### config.mk
export PLATFORM = asap7
export DESIGN_NAME = clk_period_meter
export DESIGN_NICKNAME = d
export VERILOG_FILES = /design/src/rtl/clk_period_meter.sv
export SDC_FILE = /design/constraint.sdc
export NUM_CORES = 1
export LEC_CHECK = 0
export ABC_AREA = 1
export BUFFER_PORTS_ARGS = -buffer_cell BUFx4_ASAP7_75t_R
export CORE_MARGIN = 1.2
export CORE_UTILIZATION = 50
export CORNER = BC
export CTS_CLUSTER_DIAMETER = 30
export DETAILED_ROUTE_END_ITERATION = 7
export PLACE_DENSITY_LB_ADDON = 0.25
export SYNTH_ARGS = -nofsm -noshare
export SYNTH_HDL_FRONTEND = slang
export SYNTH_SLANG_ARGS = --single-unit
### constraint.sdc
# times in ps, capacitances in fF
create_clock -name clk -period 400 [get_ports clk]
set_clock_uncertainty 5 [all_clocks]
set_input_delay 100 -clock clk [delete_from_list [all_inputs] [get_ports clk]]
set_output_delay 100 -clock clk [all_outputs]
set_load 5 [all_outputs]
### src/rtl/clk_period_meter.sv
// Measures period and high time of a slow clk-asynchronous square wave in clk cycles,
// with timeout on missing rising edges and a stability flag for repeated equal periods.
module clk_period_meter #(
  parameter int CNT_W   = 20,
  parameter int TIMEOUT = 1000000
) (
  input  logic             clk,
  input  logic             rst_n,
  input  logic             en,
  input  logic             meas_in,
  output logic [CNT_W-1:0] period,
  output logic [CNT_W-1:0] high_time,
  output logic             valid,
  output logic             timeout,
  output logic             stable
);

  typedef enum logic [1:0] {IDLE, WAIT_FIRST, MEASURE, TMO} state_t;

  localparam logic [CNT_W-1:0] TMO_LIM = CNT_W'(TIMEOUT);

  state_t           state_q, state_d;
  logic             s1_q, s2_q, s3_q;
  logic [CNT_W-1:0] cnt_q, cnt_d;
  logic [CNT_W-1:0] hi_cap_q, hi_cap_d;
  logic [CNT_W-1:0] prev_period_q, prev_period_d;
  logic [CNT_W-1:0] period_q, period_d;
  logic [CNT_W-1:0] high_time_q, high_time_d;
  logic             valid_q, valid_d;
  logic             timeout_q, timeout_d;
  logic             stable_q, stable_d;

  logic             rise, fall;
  logic [CNT_W-1:0] cnt_inc;

  assign rise    = s2_q & ~s3_q;
  assign fall    = ~s2_q & s3_q;
  assign cnt_inc = cnt_q + CNT_W'(1);

  always_comb begin
    state_d       = state_q;
    cnt_d         = cnt_q;
    hi_cap_d      = hi_cap_q;
    prev_period_d = prev_period_q;
    period_d      = period_q;
    high_time_d   = high_time_q;
    valid_d       = 1'b0;
    timeout_d     = timeout_q;
    stable_d      = stable_q;

    if (!en) begin
      state_d   = IDLE;
      cnt_d     = '0;
      timeout_d = 1'b0;
      stable_d  = 1'b0;
    end else begin
      case (state_q)
        IDLE: begin
          state_d = WAIT_FIRST;
          cnt_d   = '0;
        end
        WAIT_FIRST, MEASURE: begin
          // A rise on the limit cycle still counts as a valid period of exactly TIMEOUT.
          if (rise) begin
            state_d = MEASURE;
            cnt_d   = '0;
            if (state_q == MEASURE) begin
              period_d      = cnt_inc;
              high_time_d   = hi_cap_q;
              valid_d       = 1'b1;
              prev_period_d = cnt_inc;
              stable_d      = (cnt_inc == prev_period_q) && (prev_period_q != '0);
            end
          end else if (cnt_inc == TMO_LIM) begin
            state_d       = TMO;
            timeout_d     = 1'b1;
            stable_d      = 1'b0;
            prev_period_d = '0;
            cnt_d         = '0;
          end else begin
            cnt_d = cnt_inc;
            if (fall && state_q == MEASURE) hi_cap_d = cnt_inc;
          end
        end
        TMO: begin
          if (rise) begin
            state_d   = MEASURE;
            timeout_d = 1'b0;
            cnt_d     = '0;
          end
        end
        default: state_d = IDLE;
      endcase
    end
  end

  always_ff @(posedge clk or negedge rst_n) begin
    if (!rst_n) begin
      state_q       <= IDLE;
      s1_q          <= 1'b0;
      s2_q          <= 1'b0;
      s3_q          <= 1'b0;
      cnt_q         <= '0;
      hi_cap_q      <= '0;
      prev_period_q <= '0;
      period_q      <= '0;
      high_time_q   <= '0;
      valid_q       <= 1'b0;
      timeout_q     <= 1'b0;
      stable_q      <= 1'b0;
    end else begin
      state_q       <= state_d;
      s1_q          <= meas_in;
      s2_q          <= s1_q;
      s3_q          <= s2_q;
      cnt_q         <= cnt_d;
      hi_cap_q      <= hi_cap_d;
      prev_period_q <= prev_period_d;
      period_q      <= period_d;
      high_time_q   <= high_time_d;
      valid_q       <= valid_d;
      timeout_q     <= timeout_d;
      stable_q      <= stable_d;
    end
  end

  assign period    = period_q;
  assign high_time = high_time_q;
  assign valid     = valid_q;
  assign timeout   = timeout_q;
  assign stable    = stable_q;

endmodule
==> impl_metrics.env, run 1 <==
export IMPL_run_status="finished, final reports clean"
export IMPL_timing_setup_critical_path_class="reg -> reg"
export IMPL_setup_tns_final_ps=0
export IMPL_worstMarginPinSlew_ps=284
export IMPL_rsz0062_at_grt="no"
export IMPL_floorplan_die_height_um=16.0
export IMPL_initial_core_util_pct=51.5
export IMPL_combinational_family_with_the_most_area_after_synthesis="simple AND/OR/NAND/NOR gates"
export IMPL_clock_pin_transition_on_the_worst_setup_and_hold_timing_paths_ps=23
export IMPL_yosysSeqAreaShare_pct=44.5
export IMPL_final_setup_vio_count=0
export IMPL_cts_tree="built"
export IMPL_dieArea_um2=255
export IMPL_fillers=935
export IMPL_num_io_pins=47
export IMPL_seq_area_um2=40.9
export IMPL_placeableCoreArea_um2=179
export IMPL_gp_routability_congestion=0.602
export IMPL_synth_simple_gate_area_share_pct=27.4
export IMPL_tritoncts_num_sinks=108
export IMPL_hold_path_class="reg -> reg"
export IMPL_nets=823
export IMPL_ys_flop_type="DFFASRHQNx1_ASAP7_75t_R"
export IMPL_cts_h_tree_lvls=3
export IMPL_total_power_mw=0.924
export IMPL_slew_headroom_pct=11.3
export IMPL_multi_input_area_um2=42.9
export IMPL_ratio_of_cells_with_drive_above_1_in_the_final_layout_pct=14.0
export IMPL_post_route_period_util_pct=88.1
export IMPL_timing_final_max_slew_violations=0
export IMPL_cts_root_buf="BUFx4_ASAP7_75t_R"
export IMPL_synth_area_um2=91.9
export IMPL_via_total_after_detailed_routing=5945
export IMPL_clock_tree_buffer_depth=2
export IMPL_globalRouteOverflowTotal=0
export IMPL_floorplan_rows=49
export IMPL_number_of_global_route_vias_before_repair=5360
export IMPL_grt_first_pass_wirelength_mm=2.75
export IMPL_power_ir_vdd_worst_mv=2.66
export IMPL_detail_route_drc_violations=0
export IMPL_cellLeakagePower_nw=47.9
export IMPL_tritoncts_num_buffers=9
export IMPL_cts_resized=0
export IMPL_clk_insertion_delay_late_ps=50
export IMPL_layout_area_overhead_vs_synth_pct=13.3
export IMPL_routed_via_density=6.45
export IMPL_cts_setup_buffers=0
export IMPL_post_route_min_period_ps=352
export IMPL_timing_max_cap_violations=0
export IMPL_maximum_number_of_pins_on_one_net_before_global_route_repair=109
export IMPL_critical_path_endpoint_category="flop"
export IMPL_path_max_fanout=20
export IMPL_synthesis_yosys_warnings=1
export IMPL_rrSetupSlack_ps=48
export IMPL_drt_pass1_iterations=4
export IMPL_dp_final_hpwl_mm=1.31
export IMPL_worst_setup_path_start_kind="flop"
export IMPL_synth_compound_gate_area_share_pct=17.0
export IMPL_antenna_violating_nets_post_route=0
export IMPL_wl_mm=1.70
export IMPL_required_time_worst_endpoint_ps=431
export IMPL_achievable_frequency_mhz=2840
export IMPL_numPortBuffers=46
export IMPL_gr_usage_all_layers_pct=8.26
export IMPL_cellPowerDensity_nw_per_um2=8880
export IMPL_adder_cell_share_of_the_synthesized_area_pct=0
export IMPL_die_w_um=16.0
export IMPL_cts_hold_fix_buffers=0
export IMPL_report_final_hold_viol_count=0
export IMPL_drt_first_iter_violations=91
export IMPL_n_antenna_cell=0
export IMPL_async_reset_ff_share_pct=100
export IMPL_synth_cell_type_count=31
export IMPL_wl_per_cell_um=1.84
export IMPL_postSynthCellCount=675
export IMPL_synth_ff_latch_count=108
export IMPL_postSynthAreaPerCell_um2=0.136
export IMPL_signal_arrival_time_at_the_worst_endpoint_ps=384
export IMPL_synth_xor_area_share_pct=2.27
## metal layers
layer	share of wire (%)	routed length (µm)	global-route usage, %	vias to the layer above
M2	41	703	20.9	3310
M4	10	171	2.02	38
M5	2.2	37	2.18	0
M6	0	0	0	0
M3	46	789	15.5	334
M7	0	0	0	-
M1	-	-	-	2263
## cells by family (layout without fill, tap and decap cells)
kind of cell              Yosys count  in the layout
AOI/OAI and AO/OA                 144            144
other                               1            108
and+or+nand+nor                   255            255
buffers and inverters             154            196
DFF                               108            108
xor gates and xnor gates           13             13
## worst max-delay path, cell delays in order (launching register included)
cell                     delay (ps)
DFFASRHQNx1_ASAP7_75t_R          64
NOR2x1_ASAP7_75t_R               29
NAND2x2_ASAP7_75t_R              23
NOR2x2_ASAP7_75t_R               28
NAND3x2_ASAP7_75t_R              21
XOR2x2_ASAP7_75t_R               38
INVx3_ASAP7_75t_R                 7
NAND2x1_ASAP7_75t_R               9
NOR2x1_ASAP7_75t_R               16
AOI21x1_ASAP7_75t_R              25
NOR3x2_ASAP7_75t_R               46
OAI21x1_ASAP7_75t_R              17
## cells in the final DEF (no fill, tap or decap), types with 9 or more instances in the layout
| cell | count |
|---|---|
| XOR2x2_ASAP7_75t_R | 10 |
| NAND2x1_ASAP7_75t_R | 79 |
| TIEHIx1_ASAP7_75t_R | 108 |
| BUFx4_ASAP7_75t_R | 55 |
| AO21x1_ASAP7_75t_R | 61 |
| AND2x2_ASAP7_75t_R | 14 |
| NAND3x1_ASAP7_75t_R | 18 |
| INVx1_ASAP7_75t_R | 124 |
| NOR3x1_ASAP7_75t_R | 9 |
| OAI22x1_ASAP7_75t_R | 20 |
| AOI21x1_ASAP7_75t_R | 15 |
| OAI21x1_ASAP7_75t_R | 41 |
| NOR2x1_ASAP7_75t_R | 115 |
| DFFASRHQNx1_ASAP7_75t_R | 108 |
## power by group
group,internal (mW),leakage [nW],switching (mW)
combinational,0.126,35.2,0.163
sequential,0.363,11.4,0.0505
clock,0.0845,1.28,0.137
total,0.573,47.9,0.351
## stage by stage
stage | utilization, % | worst slack, ps | hold WS [ps] | std cells | instance area (µm²)
2_1_floorplan | - | 103 | 25.8 | 782 | 96.6
3_3_place_gp | 57.4 | 62.0 | 27.2 | 906 | 102
3_5_place_dp | 57.4 | 56.0 | 27.1 | 906 | 102
4_1_cts | 58.3 | 51.5 | 27.4 | 922 | 104
5_1_grt | 58.3 | 36.3 | 29.4 | 922 | 104
6_report | 58.3 | 47.7 | 27.2 | 922 | 104
## synthesized netlist by cell type (2+ instances only)
cell	number	area [µm²]
INVx1_ASAP7_75t_R	125	5.47
NOR2x1_ASAP7_75t_R	115	10.1
DFFASRHQNx1_ASAP7_75t_R	108	40.9
NAND2x1_ASAP7_75t_R	79	6.91
AO21x1_ASAP7_75t_R	61	5.34
OAI21x1_ASAP7_75t_R	41	4.78
OAI22x1_ASAP7_75t_R	20	2.92
NAND3x1_ASAP7_75t_R	18	2.89
BUFx2_ASAP7_75t_R	16	1.17
AOI21x1_ASAP7_75t_R	15	1.75
AND2x2_ASAP7_75t_R	14	1.22
XOR2x2_ASAP7_75t_R	10	1.60
NOR3x1_ASAP7_75t_R	9	1.44
AND3x1_ASAP7_75t_R	7	0.612
BUFx3_ASAP7_75t_R	5	0.437
BUFx6f_ASAP7_75t_R	5	0.729
NAND2x2_ASAP7_75t_R	5	0.729
OA21x2_ASAP7_75t_R	5	0.510
XNOR2x2_ASAP7_75t_R	3	0.481
NOR2x2_ASAP7_75t_R	2	0.292
OR5x1_ASAP7_75t_R	2	0.233
## state kept, by name, summed over array words and instances (netlist names)
register       flops
period            20
hi_cap_q          20
stable             1
s2_q               1
s3_q               1
state_q            2
prev_period_q     20
cnt_q             20
timeout            1
high_time         20
s1_q               1
valid              1
## layout make-up
cell class	count	area share, %
clock buffers	12	1.25
clock inverters	4	0.350
inverters	127	5.39
multi-input cells	412	41.2
flip-flops and latches	108	39.3
well taps	98	2.74
tie cells	108	4.54
repair buffers	53	5.21
## worst paths after layout
check	from	to	depth (start not counted)
max	cnt_q[5]$_DFFE_PN0P_	prev_period_q[0]$_DFFE_PN0P_	11
min	s1_q$_DFF_PN0_	s2_q$_DFF_PN0_	1
max reg2reg	cnt_q[5]$_DFFE_PN0P_	prev_period_q[0]$_DFFE_PN0P_	11
min reg2reg	s1_q$_DFF_PN0_	s2_q$_DFF_PN0_	1
max in group asynchronous	rst_n	prev_period_q[5]$_DFFE_PN0P_	1
min in group asynchronous	rst_n	high_time[17]$_DFFE_PN0P_	1
(Power assumes the default switching activity.)
==> run 2: changes to the inputs <==
PLACE_DENSITY = 0.7   (was not set)
PLACE_DENSITY_LB_ADDON = not set   (was 0.25)
==> run 2 against run 1 <==
Non-clock buffer count is the same. Sequential share of layout area decreased by 0.14 points. Sequential cell count is the same. Critical endpoint is now prev_period_q[3]$_DFFE_PN0P_. Largest cell class unchanged. Highest routed layer unchanged.
==> impl_metrics.env, run 2 (same netlist as run 1, synthesis figures left out) <==
export IMPL_signal_arrival_time_at_the_worst_endpoint_ps=388
export IMPL_hold_path_class="reg -> reg"
export IMPL_layout_commonest_cell="INVx1_ASAP7_75t_R"
export IMPL_antenna_violating_nets_post_route=0
export IMPL_dieArea_um2=255
export IMPL_wl_m4_um=162
export IMPL_timing_max_cap_violations=0
export IMPL_cellPowerDensity_nw_per_um2=8940
export IMPL_die_w_um=16.0
export IMPL_routed_via_density=6.31
export IMPL_rrSetupSlack_ps=44
export IMPL_n_antenna_cell=0
export IMPL_fillers=972
export IMPL_floorplan_rows=49
export IMPL_numPortBuffers=46
export IMPL_post_route_min_period_ps=356
export IMPL_drt_first_iter_violations=141
export IMPL_wl_per_cell_um=1.85
export IMPL_grt_first_pass_wirelength_mm=2.81
export IMPL_cp_slowest_cell="DFFASRHQNx1_ASAP7_75t_R"
export IMPL_cts_h_tree_lvls=3
export IMPL_ratio_of_cells_with_drive_above_1_in_the_final_layout_pct=14.0
export IMPL_required_time_worst_endpoint_ps=432
export IMPL_initial_core_util_pct=51.5
export IMPL_layout_area_overhead_vs_synth_pct=13.7
export IMPL_cts_hold_fix_buffers=0
export IMPL_worst_setup_path_start_kind="flop"
export IMPL_timing_setup_critical_path_class="reg -> reg"
export IMPL_floorplan_die_height_um=16.0
export IMPL_num_io_pins=47
export IMPL_slew_headroom_pct=29.2
export IMPL_achievable_frequency_mhz=2810
export IMPL_maximum_number_of_pins_on_one_net_before_global_route_repair=109
export IMPL_globalRouteOverflowTotal=0
export IMPL_dp_final_hpwl_mm=1.31
export IMPL_clock_tree_buffer_depth=2
export IMPL_clk_insertion_delay_late_ps=52
export IMPL_setup_tns_final_ps=0
export IMPL_detail_route_wirelength_m2_um=726
export IMPL_post_route_util_pct=58.5
export IMPL_tritoncts_num_buffers=9
export IMPL_worstMarginPinSlew_ps=227
export IMPL_clock_pin_transition_on_the_worst_setup_and_hold_timing_paths_ps=24
export IMPL_gp_routability_congestion=0.590
export IMPL_detail_route_drc_violations=0
export IMPL_power_ir_vdd_worst_mv=2.50
export IMPL_placeableCoreArea_um2=179
export IMPL_number_of_global_route_vias_before_repair=5415
export IMPL_wl_mm=1.71
export IMPL_critical_path_endpoint_category="flop"
export IMPL_wire_length_on_m3_um=787
export IMPL_post_route_period_util_pct=89.0
export IMPL_cellLeakagePower_nw=48.1
export IMPL_rsz0062_at_grt="no"
export IMPL_final_setup_vio_count=0
export IMPL_via_total_after_detailed_routing=5822
export IMPL_report_final_hold_viol_count=0
export IMPL_cts_setup_buffers=0
export IMPL_most_common_layout_cells="INVx1_ASAP7_75t_R, NOR2x1_ASAP7_75t_R, DFFASRHQNx1_ASAP7_75t_R, TIEHIx1_ASAP7_75t_R, NAND2x1_ASAP7_75t_R"
export IMPL_cts_resized=0
export IMPL_tritoncts_num_sinks=108
export IMPL_drt_pass1_iterations=4
export IMPL_cts_root_buf="BUFx4_ASAP7_75t_R"
export IMPL_nets=823
export IMPL_timing_final_max_slew_violations=0
export IMPL_gr_usage_all_layers_pct=8.42
export IMPL_fin_hold_ws_ps=27.6
export IMPL_run_status="finished, final reports clean"
export IMPL_critical_path_cell_chain="NOR2x1 -> NAND2x2 -> NOR2x2 -> NAND3x1 -> NAND2x1 -> NOR2x1 -> NAND2x1 -> NOR3x1 -> AOI21x1 -> NOR3x2 -> OAI21x1"
export IMPL_path_max_fanout=20
export IMPL_critical_path_max_stage_delay_ps=64
export IMPL_cts_tree="built"
-- run 2: layout make-up --
cell class | instances | area (µm²) | area share [%]
Tap cell | 98 | 2.86 | 2.73
Clock buffer | 11 | 1.22 | 1.17
Timing Repair Buffer | 53 | 5.48 | 5.25
Multi-Input combinational cell | 412 | 42.9 | 41.1
Inverter | 127 | 5.61 | 5.37
Sequential cell | 108 | 40.9 | 39.2
Clock inverter | 5 | 0.744 | 0.712
Tie cell | 108 | 4.72 | 4.52
-- run 2: per-stage QoR --
stage               cell area [µm²]  cells  power, mW  worst slack (ps)
finish                          104    922      0.934              44.0
global route                    104    922      0.970              31.1
CTS                             104    922      0.941              49.3
detailed placement              103    906      0.712              54.3
global placement                103    906      0.709              61.7
floorplan                      96.6    782      0.639               103
-- run 2: metal layers --
layer  track usage [%]  vias to the layer above  part of all wire (%)
M7                   0                        -                     0
M6                   0                        0                     0
M5                2.13                        0                   1.9
M4                1.72                       34                   9.5
M3                15.6                      287                    46
M2                21.9                     3238                    42
M1                   -                     2263                     -
-- run 2: path summary, 6_finish.rpt --
| kind | start | end | depth (start not counted) |
|---|---|---|---|
| max | cnt_q[6]$_DFFE_PN0P_ | prev_period_q[3]$_DFFE_PN0P_ | 11 |
| min | s1_q$_DFF_PN0_ | s2_q$_DFF_PN0_ | 1 |
| max reg2reg | cnt_q[6]$_DFFE_PN0P_ | prev_period_q[3]$_DFFE_PN0P_ | 11 |
| min reg2reg | s1_q$_DFF_PN0_ | s2_q$_DFF_PN0_ | 1 |
| max in group asynchronous | rst_n | period[1]$_DFFE_PN0P_ | 1 |
| min in group asynchronous | rst_n | high_time[17]$_DFFE_PN0P_ | 1 |
-- run 2: worst max-delay path, delay by kind of cell (launching register included) --
kind	cells	cell delay, ps
AO/OA/AOI/OAI	2	44
flip-flops	1	64
AND/OR/NAND/NOR	9	211
-- run 2: report_power, final --
group          total [mW]  internal, mW  switching, mW
clock               0.234        0.0856          0.148
sequential          0.413         0.363         0.0502
combinational       0.288         0.126          0.162
==> run 3: changes to the inputs <==
CAP_MARGIN = 20   (was not set)
CORE_ASPECT_RATIO = 0.9   (was not set)
==> run 3 against run 2 <==
First-iteration DRC count rose by 23%. Sequential cell count is the same. Combinational power barely moved. Die area about the same. Global-route usage up 0.25 points. Critical path depth unchanged. Cell count fell by 0.33%. Clock power rose by 14%. Routed wire length increased by 2.7%. Fmax is 0.32% higher. Largest cell class unchanged.
==> impl_metrics.env, run 3 (same netlist as run 1, synthesis figures left out) <==
export IMPL_run_status="finished, final reports clean"
export IMPL_placeableCoreArea_um2=180
export IMPL_wl_per_cell_um=1.91
export IMPL_post_route_cell_area_um2=105
export IMPL_cts_setup_buffers=0
export IMPL_dp_final_hpwl_mm=1.32
export IMPL_power_ir_vdd_worst_mv=2.73
export IMPL_timing_max_cap_violations=0
export IMPL_drt_pass1_iterations=3
export IMPL_post_route_min_period_ps=355
export IMPL_final_setup_vio_count=0
export IMPL_via_total_after_detailed_routing=5945
export IMPL_critical_path_endpoint_category="flop"
export IMPL_tritoncts_num_buffers=9
export IMPL_achievable_frequency_mhz=2820
export IMPL_post_route_period_util_pct=88.7
export IMPL_dpl_instance_area_um2=102
export IMPL_cts_h_tree_lvls=3
export IMPL_timing_setup_critical_path_class="reg -> reg"
export IMPL_reg_to_reg_end="prev_period_q[9]$_DFFE_PN0P_"
export IMPL_r2r_cells=11
export IMPL_cts_tree="built"
export IMPL_report_final_hold_viol_count=0
export IMPL_floorplan_rows=47
export IMPL_cellLeakagePower_nw=48.5
export IMPL_clock_tree_buffer_depth=2
export IMPL_drt_first_iter_violations=173
export IMPL_n_antenna_cell=0
export IMPL_cp_slowest_cell="DFFASRHQNx1_ASAP7_75t_R"
export IMPL_dp_worst_setup_slack_ps=52.8
export IMPL_detail_route_drc_violations=0
export IMPL_worst_setup_path_start_kind="flop"
export IMPL_number_of_global_route_vias_before_repair=5489
export IMPL_die_w_um=16.7
export IMPL_seq_area_um2=40.9
export IMPL_beginning_of_the_worst_register_to_register_path="cnt_q[6]$_DFFE_PN0P_"
export IMPL_setup_tns_final_ps=0
export IMPL_rrSetupSlack_ps=45
export IMPL_layout_commonest_cell="INVx1_ASAP7_75t_R"
export IMPL_wire_length_on_m3_um=800
export IMPL_cts_resized=0
export IMPL_dieArea_um2=255
export IMPL_wl_m4_um=174
export IMPL_initial_core_util_pct=51.0
export IMPL_grt_first_pass_wirelength_mm=2.84
export IMPL_tritoncts_num_sinks=108
export IMPL_antenna_violating_nets_post_route=0
export IMPL_floorplan_die_height_um=15.3
export IMPL_clk_insertion_delay_late_ps=50
export IMPL_cts_hold_fix_buffers=0
export IMPL_path_max_fanout=20
export IMPL_gr_usage_all_layers_pct=8.67
export IMPL_numPortBuffers=46
export IMPL_maximum_number_of_pins_on_one_net_before_global_route_repair=109
export IMPL_signal_arrival_time_at_the_worst_endpoint_ps=385
export IMPL_cts_root_buf="BUFx4_ASAP7_75t_R"
export IMPL_required_time_worst_endpoint_ps=430
export IMPL_rsz0062_at_grt="no"
export IMPL_layout_area_overhead_vs_synth_pct=13.7
export IMPL_clock_pin_transition_on_the_worst_setup_and_hold_timing_paths_ps=22
export IMPL_globalRouteOverflowTotal=0
export IMPL_nets=824
export IMPL_most_common_layout_cells="INVx1_ASAP7_75t_R, NOR2x1_ASAP7_75t_R, DFFASRHQNx1_ASAP7_75t_R, TIEHIx1_ASAP7_75t_R, NAND2x1_ASAP7_75t_R"
export IMPL_multi_input_area_um2=42.9
export IMPL_num_io_pins=47
export IMPL_critical_path_cell_chain="NOR2x1 -> NAND2x2 -> NOR2x2 -> NAND3x1 -> NAND2x1 -> NOR2x1 -> NAND2x1 -> NOR3x1 -> AOI21x1 -> NOR3x2 -> OAI21x1"
export IMPL_gp_routability_congestion=0.603
export IMPL_worstMarginPinSlew_ps=260
export IMPL_detail_route_wirelength_m2_um=746
export IMPL_critical_path_endpoint="prev_period_q[9]$_DFFE_PN0P_"
export IMPL_ratio_of_cells_with_drive_above_1_in_the_final_layout_pct=14.1
export IMPL_slew_headroom_pct=18.8
export IMPL_wl_mm=1.76
export IMPL_routed_via_density=6.47
export IMPL_critical_path_max_stage_delay_ps=64
export IMPL_fillers=1020
export IMPL_timing_final_max_slew_violations=0
export IMPL_timing_final_ws_setup_ps=45.1
export IMPL_hold_path_class="reg -> reg"
export IMPL_cellPowerDensity_nw_per_um2=9260
export IMPL_critPathLaunch="cnt_q[6]$_DFFE_PN0P_"
-- run 3: power breakdown --
part	switching, mW	internal [mW]	total [mW]	leakage, nW
clock network	0.134	0.132	0.266	1.80
registers	0.0502	0.363	0.413	11.4
logic	0.164	0.126	0.290	35.2
total	0.347	0.621	0.968	48.5
-- run 3: worst min path at each step --
stage / from / to / slack [ps] / cells past startpoint
5_1_grt: s1_q$_DFF_PN0_ / s2_q$_DFF_PN0_ / 28 / 1
2_1_floorplan: s1_q$_DFF_PN0_ / s2_q$_DFF_PN0_ / 26 / 1
3_3_place_gp: s1_q$_DFF_PN0_ / s2_q$_DFF_PN0_ / 27 / 1
3_5_place_dp: s1_q$_DFF_PN0_ / s2_q$_DFF_PN0_ / 27 / 1
6_report: s1_q$_DFF_PN0_ / s2_q$_DFF_PN0_ / 26 / 1
4_1_cts: s1_q$_DFF_PN0_ / s2_q$_DFF_PN0_ / 27 / 1
-- run 3: stage by stage --
stage          hold slack [ps]  instances  power (mW)  util, %
3_5_place_dp              26.5        903       0.713     56.8
5_1_grt                   27.7        919        1.00     58.0
2_1_floorplan             25.8        782       0.639        -
4_1_cts                   26.9        919       0.972     58.0
6_report                  26.3        919       0.968     58.0
3_3_place_gp              26.6        903       0.710     56.8
-- run 3: area by class of cell --
cell class                      instances  share of cell area [%]
Clock buffer                           15                    1.95
Clock inverter                          1                  0.0976
Inverter                              127                    5.37
Multi-Input combinational cell        412                    41.0
Sequential cell                       108                    39.1
Tap cell                               94                    2.62
Tie cell                              108                    4.52
Timing Repair Buffer                   54                    5.27
-- run 3: routing by layer --
metal / vias up / GRT usage [%] / part of all wire [%]
M4: 30 / 2.01 / 9.9
M7: - / 0 / 0
M6: 0 / 0 / 0
M1: 2265 / - / -
M3: 312 / 15.9 / 46
M2: 3338 / 22.7 / 42
M5: 0 / 2.04 / 1.9
-- run 3: critical path: cells and delay by family (launching register included) --
family,cells,cell delay [ps]
compound gates,2,45
flops,1,64
simple gates,9,217
